### config.mk
export PLATFORM = asap7
export DESIGN_NAME = regfile_dumper
export DESIGN_NICKNAME = d
export VERILOG_FILES = /design/src/rtl/regfile_dbg_pkg.sv /design/src/rtl/regfile_dumper.sv
export SDC_FILE = /design/constraint.sdc
export NUM_CORES = 1
export LEC_CHECK = 0
export ABC_AREA = 1
export BUFFER_PORTS_ARGS = -buffer_cell BUFx4_ASAP7_75t_R
export CAP_MARGIN = 25
export CORE_AREA = 1 1 8.8 12.1
export CORNER = TC
export DETAILED_ROUTE_END_ITERATION = 10
export DIE_AREA = 0 0 9.8 13.1
export PLACE_DENSITY = 0.84
export REMOVE_ABC_BUFFERS = 1
export SYNTH_ARGS = -nofsm -noshare
export SYNTH_HDL_FRONTEND = slang
export SYNTH_SLANG_ARGS = --single-unit
### constraint.sdc
# times in ps, capacitances in fF
create_clock -name clk -period 270 [get_ports clk]
set_input_delay 0 -clock clk [delete_from_list [all_inputs] [get_ports clk]]
set_output_delay 0 -clock clk [all_outputs]
set_load 5 [all_outputs]
### src/rtl/regfile_dbg_pkg.sv
// Shared types and constants for the register-file dump/load engine.
// Holds the FSM state encoding, operation mode codes and default widths.
package regfile_dbg_pkg;

  localparam int DEF_ADDRESS_WIDTH = 5;
  localparam int DEF_DATA_WIDTH    = 32;

  localparam logic MODE_DUMP = 1'b0;
  localparam logic MODE_LOAD = 1'b1;

  typedef enum logic [2:0] {
    IDLE       = 3'd0,
    DUMP_FETCH = 3'd1,
    DUMP_SEND  = 3'd2,
    LOAD       = 3'd3,
    DONE       = 3'd4
  } state_e;

endpackage

### src/rtl/regfile_dumper.sv
// Streams the whole register file out (DUMP) or fills x1..x(N-1) from an input
// stream (LOAD); a single counter walks the address space and never wraps.
module regfile_dumper
  import regfile_dbg_pkg::*;
#(
  parameter int ADDRESS_WIDTH = DEF_ADDRESS_WIDTH,
  parameter int DATA_WIDTH    = DEF_DATA_WIDTH
) (
  input  logic                     clk,
  input  logic                     rst_n_i,
  input  logic                     start_i,
  input  logic                     mode_i,
  output logic                     busy_o,
  output logic                     done_o,
  output logic [ADDRESS_WIDTH-1:0] rf_rd_addr_o,
  input  logic [DATA_WIDTH-1:0]    rf_rd_data_i,
  output logic [ADDRESS_WIDTH-1:0] rf_wr_addr_o,
  output logic                     rf_we_o,
  output logic [DATA_WIDTH-1:0]    rf_wd_o,
  output logic                     dout_valid_o,
  input  logic                     dout_ready_i,
  output logic [DATA_WIDTH-1:0]    dout_data_o,
  output logic [ADDRESS_WIDTH-1:0] dout_addr_o,
  input  logic                     din_valid_i,
  output logic                     din_ready_o,
  input  logic [DATA_WIDTH-1:0]    din_data_i,
  output state_e                   dbg_state_o
);

  // Streams: a word moves on any cycle where valid and ready are both high at
  // the rising edge; the producer holds data/address stable until then.

  localparam logic [ADDRESS_WIDTH-1:0] CNT_MAX = '1;
  localparam logic [ADDRESS_WIDTH-1:0] CNT_ONE = ADDRESS_WIDTH'(1);

  state_e                   state_q;
  logic [ADDRESS_WIDTH-1:0] counter_q;
  logic                     dout_valid_q;
  logic [DATA_WIDTH-1:0]    dout_data_q;
  logic [ADDRESS_WIDTH-1:0] dout_addr_q;
  logic                     done_q;

  logic in_dump;
  logic in_load;

  always_ff @(posedge clk) begin
    if (!rst_n_i) begin
      state_q      <= IDLE;
      counter_q    <= '0;
      dout_valid_q <= 1'b0;
      dout_data_q  <= '0;
      dout_addr_q  <= '0;
      done_q       <= 1'b0;
    end else begin
      done_q <= 1'b0;
      case (state_q)
        IDLE: begin
          if (start_i) begin
            if (mode_i == MODE_LOAD) begin
              state_q   <= LOAD;
              counter_q <= CNT_ONE;
            end else begin
              state_q   <= DUMP_FETCH;
              counter_q <= '0;
            end
          end
        end
        DUMP_FETCH: begin
          // x0 storage is never initialised, so its content is meaningless.
          dout_data_q  <= (counter_q == '0) ? '0 : rf_rd_data_i;
          dout_addr_q  <= counter_q;
          dout_valid_q <= 1'b1;
          state_q      <= DUMP_SEND;
        end
        DUMP_SEND: begin
          if (dout_ready_i) begin
            dout_valid_q <= 1'b0;
            if (counter_q == CNT_MAX) begin
              state_q <= DONE;
              done_q  <= 1'b1;
            end else begin
              counter_q <= counter_q + CNT_ONE;
              state_q   <= DUMP_FETCH;
            end
          end
        end
        LOAD: begin
          if (din_valid_i) begin
            if (counter_q == CNT_MAX) begin
              state_q <= DONE;
              done_q  <= 1'b1;
            end else begin
              counter_q <= counter_q + CNT_ONE;
            end
          end
        end
        DONE:    state_q <= IDLE;
        default: state_q <= IDLE;
      endcase
    end
  end

  assign in_dump = (state_q == DUMP_FETCH) || (state_q == DUMP_SEND);
  assign in_load = (state_q == LOAD);

  assign busy_o       = (state_q != IDLE);
  assign done_o       = done_q;
  assign rf_rd_addr_o = in_dump ? counter_q : '0;
  assign rf_wr_addr_o = in_load ? counter_q : '0;
  assign rf_we_o      = in_load & din_valid_i;
  assign rf_wd_o      = din_data_i;
  assign din_ready_o  = in_load;
  assign dout_valid_o = dout_valid_q;
  assign dout_data_o  = dout_data_q;
  assign dout_addr_o  = dout_addr_q;
  assign dbg_state_o  = state_q;

endmodule

==> results of run 1 <==
cells in the mapped netlist (all sizes together):
library cell	instances	area share (%)
INV	54	6.4
BUF	50	10
DFFHQN	47	35
AOI21	43	13
NAND2	37	8.8
AO21	34	7.6
NOR2	17	4.1
OA21	12	3.1
NAND3	9	3.7
AND2	8	1.8
OAI21	8	2.4
NOR3	4	2.3
AND4	2	0.59
OA211	1	0.30
OR3	1	0.22
OR4	1	0.30
OR5	1	0.30
XOR2	1	0.41
kinds of logic (layout without fill, tap and decap cells):
group	count (synthesis)	after routing	share of synthesized area, %
simple gates	80	80	22.07
flops	47	47	34.87
compound gates	98	98	26.11
xor+xnor	1	1	0.4080
buf+inv	104	246	16.54
registers in the layout (all words and copies together), names as in the netlist:
signal        cells
dbg_state_o       3
counter_q         5
dout_valid_o      1
dout_data_o      32
done_o            1
dout_addr_o       5
power groups by stage:
stage               registers (mW)  logic [mW]  clock network [mW]
floorplan                    0.341       0.392                   0
global placement             0.343       0.548                   0
detailed placement           0.343       0.552                   0
CTS                          0.334       0.576               0.109
global route                 0.338       0.607               0.116
finish                       0.335       0.581               0.107
final timing paths:
path | start | end | slack, ps | cells past startpoint
max | dbg_state_o[2] | rf_wr_addr_o[4] | 10 | 5
min | din_data_i[11] | rf_wd_o[11] | 0.1 | 0
max reg2reg | dbg_state_o[2] | counter_q[2] | 16 | 7
min reg2reg | dout_data_o[24] | dout_data_o[24] | 66 | 2
metal layers:
metal | part of all wire (%) | vias up | GRT usage, %
M7 | 0 | - | 0
M6 | 3.3 | 2 | 3.696
M5 | 6.6 | 38 | 3.204
M4 | 12 | 86 | 5.967
M3 | 45 | 184 | 19.13
M2 | 33 | 1638 | 18.92
M1 | - | 1286 | -
through the flow:
| stage | std cells | util, % | hold slack, ps | setup WS [ps] | power (mW) |
|---|---|---|---|---|---|
| after floorplan | 280 | - | 0 | -133.2 | 0.7325 |
| after global placement | 466 | 58.08 | 0.1467 | 25.42 | 0.8901 |
| after detailed placement | 466 | 58.08 | 0.1467 | 20.14 | 0.8948 |
| after CTS | 547 | 65.52 | 0.1467 | 2.793 | 1.018 |
| after global routing | 552 | 66.21 | 0.1352 | 1.920 | 1.061 |
| final | 552 | 66.21 | 0.1209 | 9.994 | 1.023 |
area by class of cell:
class | instances | share of cell area [%]
multi-input cells | 179 | 34.94
flip-flops and latches | 47 | 24.87
well taps | 80 | 4.225
repair buffers | 184 | 30.08
clock inverters | 2 | 0.2641
clock buffers | 6 | 1.056
inverters | 54 | 4.568
layout by cell type (no fill, tap or decap), types with 2 or more instances in the layout:
master	n
NAND2x2	4
AND2x2	8
OAI21x1	8
OA21x2	12
BUFx2	70
INVx2	5
AO21x1	34
AND4x2	2
INVx1	47
NAND3x1	8
NOR3x2	2
NOR3x1	2
INVx3	3
AOI21x1	43
DFFHQNx1	45
NOR2x2	3
NOR2x1	14
BUFx6f	3
NAND2x1	33
BUFx4	97
DFFHQNx2	2
BUFx3	20
timing repair:
action	4_1_cts	5_1_grt
setup buffers	5	4
setup endpoints to repair	11	5
resized for setup	3	2
hold buffers	68	1
hold endpoints to repair	42	3
cloned	0	0
pin swaps	2	2
==> flow_metrics.env, run 1 <==
export IMPL_m3WireLength_microns=464
export IMPL_slew_headroom_pct=68.35
export IMPL_core_area_sq_um=83.40
export IMPL_cp_num_buf_inv=2
export IMPL_first_global_vias=3298
export IMPL_start_util_pct=47.13
export IMPL_nNetsFinal=541
export IMPL_drtIter0Drc=54
export IMPL_placed_cell_area_sq_um=48.43
export IMPL_clkPwrFrac_pct=10.4
export IMPL_finalInstanceArea_sq_um=55.21
export IMPL_leakage_nw=52.99
export IMPL_grt_max_degree=33
export IMPL_drc_errors=0
export IMPL_post_route_period_util_pct=96.30
export IMPL_hp_class="in2out"
export IMPL_period_minus_slack_ps=260.0
export IMPL_skew_ps=3.179
export IMPL_ys_seq_area_share_pct=34.87
export IMPL_hpwl_microns=715.6
export IMPL_ant_nets=0
export IMPL_routed_wl_mm=1.032
export IMPL_critPathMaxFanout=8
export IMPL_fmax_mhz=3846
export IMPL_clk_latency_ps=57
export IMPL_status="completed"
export IMPL_ir_worst_vdd_mv=5.207
export IMPL_cts_sinks=47
export IMPL_cap_viol_max_count=0
export IMPL_areaGrowthSynthToFinish_pct=40.47
export IMPL_postSynthAreaPerCell_sq_um=0.1191
export IMPL_first_pass_iters=3
export IMPL_p_per_area_mw_per_mm2=18530
export IMPL_synth_seq_cells=47
export IMPL_power_frac_comb_pct=56.8
export IMPL_cts_tree="built"
export IMPL_final_max_slew_viol_count=0
export IMPL_setup_viol=0
export IMPL_slowest_delay_ps=80
export IMPL_required_ps=270
export IMPL_netSwitchingPower_mw=0.4533
export IMPL_sw_frac_of_total_pct=44.31
export IMPL_finalSetupTns_ps=0
export IMPL_path_cells="BUFx3 > NAND2x2 > NOR2x2 > AND2x2 > BUFx4"
export IMPL_cts_root_buf="BUFx4"
export IMPL_crit_type="reg2out"
export IMPL_grt_first_pass_wirelength_mm=1.629
export IMPL_grt_usage_pct=10.04
export IMPL_netlist_area_sq_um=39.31
export IMPL_cts_path_max_buffers=2
export IMPL_p_int_mw=0.5697
export IMPL_via_count=3234
export IMPL_rsz0062_at_grt="no"
export IMPL_ios=157
export IMPL_numCtsBuffers=5
export IMPL_viasPerCell=5.859
export IMPL_drt_m2_wl_microns=337
export IMPL_cp_arrival_ps=260
export IMPL_io_buffer_count=92
export IMPL_fp_dieW_microns=9.800
export IMPL_rows=40
export IMPL_dieArea_sq_um=128.4
export IMPL_path_delay_family="flip-flops"
export IMPL_hold_viol=0
export IMPL_cp_start_kind="flop"
export IMPL_synth_cells=330
export IMPL_tightest_slew_ps=101.3
export IMPL_seqPwrFrac_pct=32.7
export IMPL_grt_ovfl_total=0
export IMPL_ff_latch_area_sq_um=13.73
export IMPL_multi_input_area_sq_um=19.29
export IMPL_route_m4_wl_microns=127
export IMPL_place_gp_congestion=0.5798
export IMPL_layout_drive_gt1_share_pct=50.00
export IMPL_htreeDepth=2
export IMPL_clk_pin_slew_worst_paths_ps=26
export IMPL_crit_slowest_cell="DFFHQNx2"
export IMPL_synth_distinct_cells=26
export IMPL_endpoint_kind="output pin"
export IMPL_n_fill_cell=409
export IMPL_n_antenna_cell=0
export IMPL_wl_per_cell_microns=1.870
export IMPL_ys_warnings_count=1
export IMPL_chipHeight_microns=13.10
No activity file was read; power rests on OpenSTA's default activity.
==> inputs of run 2 (changes only) <==
--- a/config.mk
+++ b/config.mk
@@ -8,11 +8,11 @@
 export ABC_AREA = 1
 export BUFFER_PORTS_ARGS = -buffer_cell BUFx4_ASAP7_75t_R
 export CAP_MARGIN = 25
-export CORE_AREA = 1 1 8.8 12.1
+export CORE_AREA = 1 1 9.2 12.7
 export CORNER = TC
 export DETAILED_ROUTE_END_ITERATION = 10
-export DIE_AREA = 0 0 9.8 13.1
-export PLACE_DENSITY = 0.84
+export DIE_AREA = 0 0 10.2 13.7
+export PLACE_DENSITY = 0.8
 export REMOVE_ABC_BUFFERS = 1
 export SYNTH_ARGS = -nofsm -noshare
 export SYNTH_HDL_FRONTEND = slang
==> constraint.sdc (replaced) <==
# times in ps, capacitances in fF
create_clock -name clk -period 220 [get_ports clk]
set_input_delay 0 -clock clk [delete_from_list [all_inputs] [get_ports clk]]
set_output_delay 0 -clock clk [all_outputs]
set_load 5 [all_outputs]
==> run 2 against run 1 <==
The run now ends with negative setup slack unresolved. Clock power is 82% higher. Power grew 45%. Clock skew decreased by 0.20 ps. Via count increased by 7.6%. First-iteration DRC count fell by 78%. Global-route usage fell by 0.48 points. Critical endpoint is now rf_wr_addr_o[1].
==> flow_metrics.env, run 2 (same netlist as run 1, synthesis figures left out) <==
export IMPL_status="complete, but fails checks"
export IMPL_violations="negative setup slack"
export IMPL_cts_tree="built"
export IMPL_hpwl_microns=737.2
export IMPL_finalInstanceArea_sq_um=62.07
export IMPL_m3WireLength_microns=544
export IMPL_p_per_area_mw_per_mm2=23960
export IMPL_grt_ovfl_total=0
export IMPL_grt_first_pass_wirelength_mm=1.661
export IMPL_place_gp_congestion=0.5723
export IMPL_largest_reg_flops=32
export IMPL_setup_viol=22
export IMPL_critPathMaxFanout=8
export IMPL_via_count=3479
export IMPL_cts_sinks=47
export IMPL_final_max_slew_viol_count=0
export IMPL_cap_viol_max_count=0
export IMPL_final_common_cell="BUFx4"
export IMPL_core_area_sq_um=94.67
export IMPL_layout_drive_gt1_share_pct=54.62
export IMPL_finalSetupTns_ps=-733.6
export IMPL_leakage_nw=66.79
export IMPL_nNetsFinal=578
export IMPL_areaGrowthSynthToFinish_pct=57.90
export IMPL_io_buffer_count=92
export IMPL_skew_ps=2.979
export IMPL_endpoint_kind="output pin"
export IMPL_cts_root_buf="BUFx4"
export IMPL_hp_class="in2out"
export IMPL_drc_errors=0
export IMPL_final_cell_mix="BUFx4, BUFx2, INVx1, DFFHQNx1, AOI21x1"
export IMPL_cp_arrival_ps=259
export IMPL_clk_latency_ps=57
export IMPL_drt_m2_wl_microns=346
export IMPL_cp_start_kind="flop"
export IMPL_rows=43
export IMPL_grt_max_degree=24
export IMPL_routed_wl_mm=1.123
export IMPL_slew_headroom_pct=79.13
export IMPL_rsz0062_at_grt="yes"
export IMPL_fmax_mhz=3860
export IMPL_ir_worst_vdd_mv=9.746
export IMPL_viasPerCell=5.847
export IMPL_dieArea_sq_um=139.7
export IMPL_clk_pin_slew_worst_paths_ps=27
export IMPL_ios=157
export IMPL_drtIter0Drc=12
export IMPL_ant_nets=0
export IMPL_first_global_vias=3477
export IMPL_cts_path_max_buffers=2
export IMPL_wl_per_cell_microns=1.887
export IMPL_n_antenna_cell=0
export IMPL_first_pass_iters=3
export IMPL_period_minus_slack_ps=259.0
export IMPL_grt_usage_pct=9.562
export IMPL_htreeDepth=2
export IMPL_numCtsBuffers=5
export IMPL_hold_viol=0
export IMPL_placed_cell_area_sq_um=50.62
export IMPL_crit_type="reg2out"
export IMPL_start_util_pct=41.52
export IMPL_finalWorstSetupSlack_ps=-39.05
export IMPL_chipHeight_microns=13.70
export IMPL_route_m4_wl_microns=138
export IMPL_fp_dieW_microns=10.20
export IMPL_post_route_period_util_pct=117.7
export IMPL_tightest_slew_ps=66.79
export IMPL_required_ps=220
## run 2: final cells by class
class	instances	area, sq um
clock buffer	8	1.225
fill	445	32.60
inverter	54	2.595
multi-input combinational	179	19.84
sequential	47	13.75
tap	86	2.508
timing repair buffer	221	22.15
## run 2: power breakdown
| group | internal, mW | switching, mW |
|---|---|---|
| Sequential | 0.367 | 0.0395 |
| Combinational | 0.406 | 0.479 |
| Clock | 0.110 | 0.0853 |
## run 2: layer usage
metal / up-vias / GRT usage [%] / share of wire, %
M7: - / 0 / 0
M1: 1361 / - / -
M6: 2 / 3.463 / 2.8
M3: 200 / 19.48 / 48
M2: 1793 / 16.66 / 31
M4: 91 / 5.808 / 12
M5: 32 / 2.845 / 5.4
## run 2: stage by stage
step,utilization (%),cells,hold slack [ps],power (mW),worst slack [ps]
5_1_grt,65.56,595,0.1188,1.532,-47.08
2_1_floorplan,-,280,0,0.8990,-183.2
6_report,65.56,595,0.1203,1.487,-39.05
3_3_place_gp,53.47,493,0.1246,1.133,-19.73
3_5_place_dp,53.47,493,0.1246,1.137,-23.07
4_1_cts,63.30,585,0.1246,1.423,-31.86
## run 2: what timing repair did
action / in CTS / in global routing
gates cloned: 3 / 4
hold endpoints to repair: 45 / 0
setup buffers: 12 / 8
pin swaps: 17 / 14
gates resized for setup: 50 / 35
hold buffers: 69 / 0
endpoints found under the setup margin: 58 / 60
## run 2: path summary, 6_finish.rpt
| kind | startpoint | endpoint | slack, ps | cells after the start |
|---|---|---|---|---|
| setup / recovery | dbg_state_o[1] | rf_wr_addr_o[1] | -39 | 6 |
| hold / removal | din_data_i[20] | rf_wd_o[20] | 0.1 | 0 |
| setup reg to reg | dbg_state_o[1] | counter_q[3] | -35 | 9 |
| hold reg to reg | dout_data_o[27] | dout_data_o[27] | 66 | 2 |
## run 2: worst max-delay path, stage by stage, from the launching register on
cell and delay [ps]:
DFFHQNx2 74, BUFx6f 27, INVx6 9, NAND2x2 12
NOR2x2 27, AND2x4 28, BUFx6f 18
==> inputs of run 3 (changes only) <==
--- a/config.mk
+++ b/config.mk
@@ -12,7 +12,7 @@
 export CORNER = TC
 export DETAILED_ROUTE_END_ITERATION = 10
 export DIE_AREA = 0 0 10.2 13.7
-export PLACE_DENSITY = 0.8
+export PLACE_DENSITY = 0.74
 export REMOVE_ABC_BUFFERS = 1
 export SYNTH_ARGS = -nofsm -noshare
 export SYNTH_HDL_FRONTEND = slang
==> run 3 against run 2 <==
The run still ends with negative setup slack unresolved. Non-clock buffer count is 4 higher. Sequential power is 1% lower. Fmax hardly changed. Largest cell class unchanged.
==> flow_metrics.env, run 3 (same netlist as run 1, synthesis figures left out) <==
export IMPL_place_gp_congestion=0.5620
export IMPL_period_minus_slack_ps=258.9
export IMPL_htreeDepth=2
export IMPL_nNetsFinal=582
export IMPL_path_cells="BUFx6f > INVx6 > NAND2x2 > BUFx3 > NOR2x2 > AND2x2 > BUFx6f"
export IMPL_cp_arrival_ps=259
export IMPL_hpwl_microns=754.6
export IMPL_ant_nets=0
export IMPL_cts_sinks=47
export IMPL_viasPerCell=5.821
export IMPL_ios=157
export IMPL_drc_errors=0
export IMPL_multi_input_area_sq_um=20.12
export IMPL_clk_latency_ps=57
export IMPL_start_util_pct=41.52
export IMPL_cp_start_kind="flop"
export IMPL_grt_max_degree=39
export IMPL_final_cells=598
export IMPL_setup_viol=43
export IMPL_leakage_nw=65.45
export IMPL_p_per_area_mw_per_mm2=23970
export IMPL_required_ps=220
export IMPL_slowest_delay_ps=73
export IMPL_cts_tree="built"
export IMPL_final_common_cell="BUFx4"
export IMPL_crit_slowest_cell="DFFHQNx2"
export IMPL_final_max_slew_viol_count=0
export IMPL_ff_latch_area_sq_um=13.73
export IMPL_grt_usage_pct=9.266
export IMPL_endpoint_kind="output pin"
export IMPL_violations="negative setup slack"
export IMPL_rows=43
export IMPL_largest_reg_flops=32
export IMPL_cts_root_buf="BUFx4"
export IMPL_clk_pin_slew_worst_paths_ps=25
export IMPL_cap_viol_max_count=0
export IMPL_post_route_period_util_pct=117.7
export IMPL_areaGrowthSynthToFinish_pct=57.27
export IMPL_crit_type="reg2out"
export IMPL_via_count=3481
export IMPL_tightest_slew_ps=112.2
export IMPL_finalWorstSetupSlack_ps=-38.88
export IMPL_dpl_cell_count=494
export IMPL_dieArea_sq_um=139.7
export IMPL_hold_viol=0
export IMPL_path_common_cell="BUFx6f"
export IMPL_drtIter0Drc=36
export IMPL_cts_path_max_buffers=2
export IMPL_routed_wl_mm=1.081
export IMPL_hp_class="in2out"
export IMPL_n_antenna_cell=0
export IMPL_first_global_vias=3526
export IMPL_io_buffer_count=92
export IMPL_chipHeight_microns=13.70
export IMPL_wl_per_cell_microns=1.808
export IMPL_ir_worst_vdd_mv=7.997
export IMPL_dp_worst_setup_slack_ps=-27.10
export IMPL_grt_ovfl_total=0
export IMPL_n_fill_cell=482
export IMPL_final_cell_mix="BUFx4, BUFx2, INVx1, BUFx3, DFFHQNx1"
export IMPL_layout_drive_gt1_share_pct=56.84
export IMPL_first_pass_iters=4
export IMPL_critPathMaxFanout=8
export IMPL_grt_first_pass_wirelength_mm=1.630
export IMPL_numCtsBuffers=5
export IMPL_fp_dieW_microns=10.20
export IMPL_fmax_mhz=3863
export IMPL_rsz0062_at_grt="yes"
export IMPL_skew_ps=2.787
export IMPL_core_area_sq_um=94.67
export IMPL_slew_headroom_pct=64.95
export IMPL_status="complete, but fails checks"
run 3: changes by cell type in the layout (fill, tap and decap cells not counted), sizes merged:
| cell | before | now |
|---|---|---|
| BUF | 229 | 232 |
run 3: layout make-up:
class,count,share of cell area (%)
flip-flops and latches,47,22.22
well taps,86,4.057
inverters,54,4.104
clock buffers,7,1.344
multi-input cells,179,32.55
repair buffers,225,35.73
run 3: final timing paths:
| kind | start | to | slack [ps] | cells after the start |
|---|---|---|---|---|
| worst max-delay path | dbg_state_o[1] | rf_wr_addr_o[4] | -39 | 7 |
| worst min-delay path | din_data_i[15] | rf_wd_o[15] | 0.1 | 0 |
| worst max register to register | dbg_state_o[1] | counter_q[2] | -34 | 9 |
| worst min register to register | dout_data_o[26] | dout_data_o[26] | 65 | 2 |
run 3: worst max-delay path, delay by kind of cell, from the launching register on:
family | cells | cell delay, ps
buf+inv | 4 | 73
flops | 1 | 73
simple gates | 3 | 53
run 3: routing by layer:
metal | vias up | global-route usage [%] | wire, microns | part of all wire, %
M1 | 1367 | - | - | -
M2 | 1777 | 17.93 | 351 | 32
M3 | 211 | 18.06 | 517 | 48
M4 | 90 | 5.389 | 126 | 12
M5 | 34 | 2.525 | 53 | 4.9
M6 | 2 | 2.886 | 31 | 2.9
M7 | - | 0 | 0 | 0
run 3: report_power, final:
part / internal (mW) / switching (mW) / total, mW
registers: 0.367 / 0.0345 / 0.401
clock network: 0.0687 / 0.0787 / 0.147
logic: 0.432 / 0.501 / 0.933
total: 0.868 / 0.614 / 1.48
run 3: per-stage QoR:
step	util (%)	instance area, sq um	hold WS (ps)	total power, mW	setup TNS, ps
2_1_floorplan	-	35.31	0	0.8990	-7565
3_3_place_gp	53.57	50.71	0.1027	1.137	-291.7
3_5_place_dp	53.57	50.71	0.1027	1.142	-442.2
4_1_cts	62.61	59.27	0.1027	1.382	-693.6
5_1_grt	65.30	61.82	0.1255	1.530	-1184
6_report	65.30	61.82	0.1127	1.482	-818.6
run 3: what timing repair did:
action | CTS | global route
hold buffers | 68 | 0
pin swaps | 19 | 5
setup buffers | 16 | 10
cloned | 1 | 3
endpoints found under the setup margin | 59 | 60
gates resized for setup | 38 | 34
hold endpoints to repair | 45 | 0
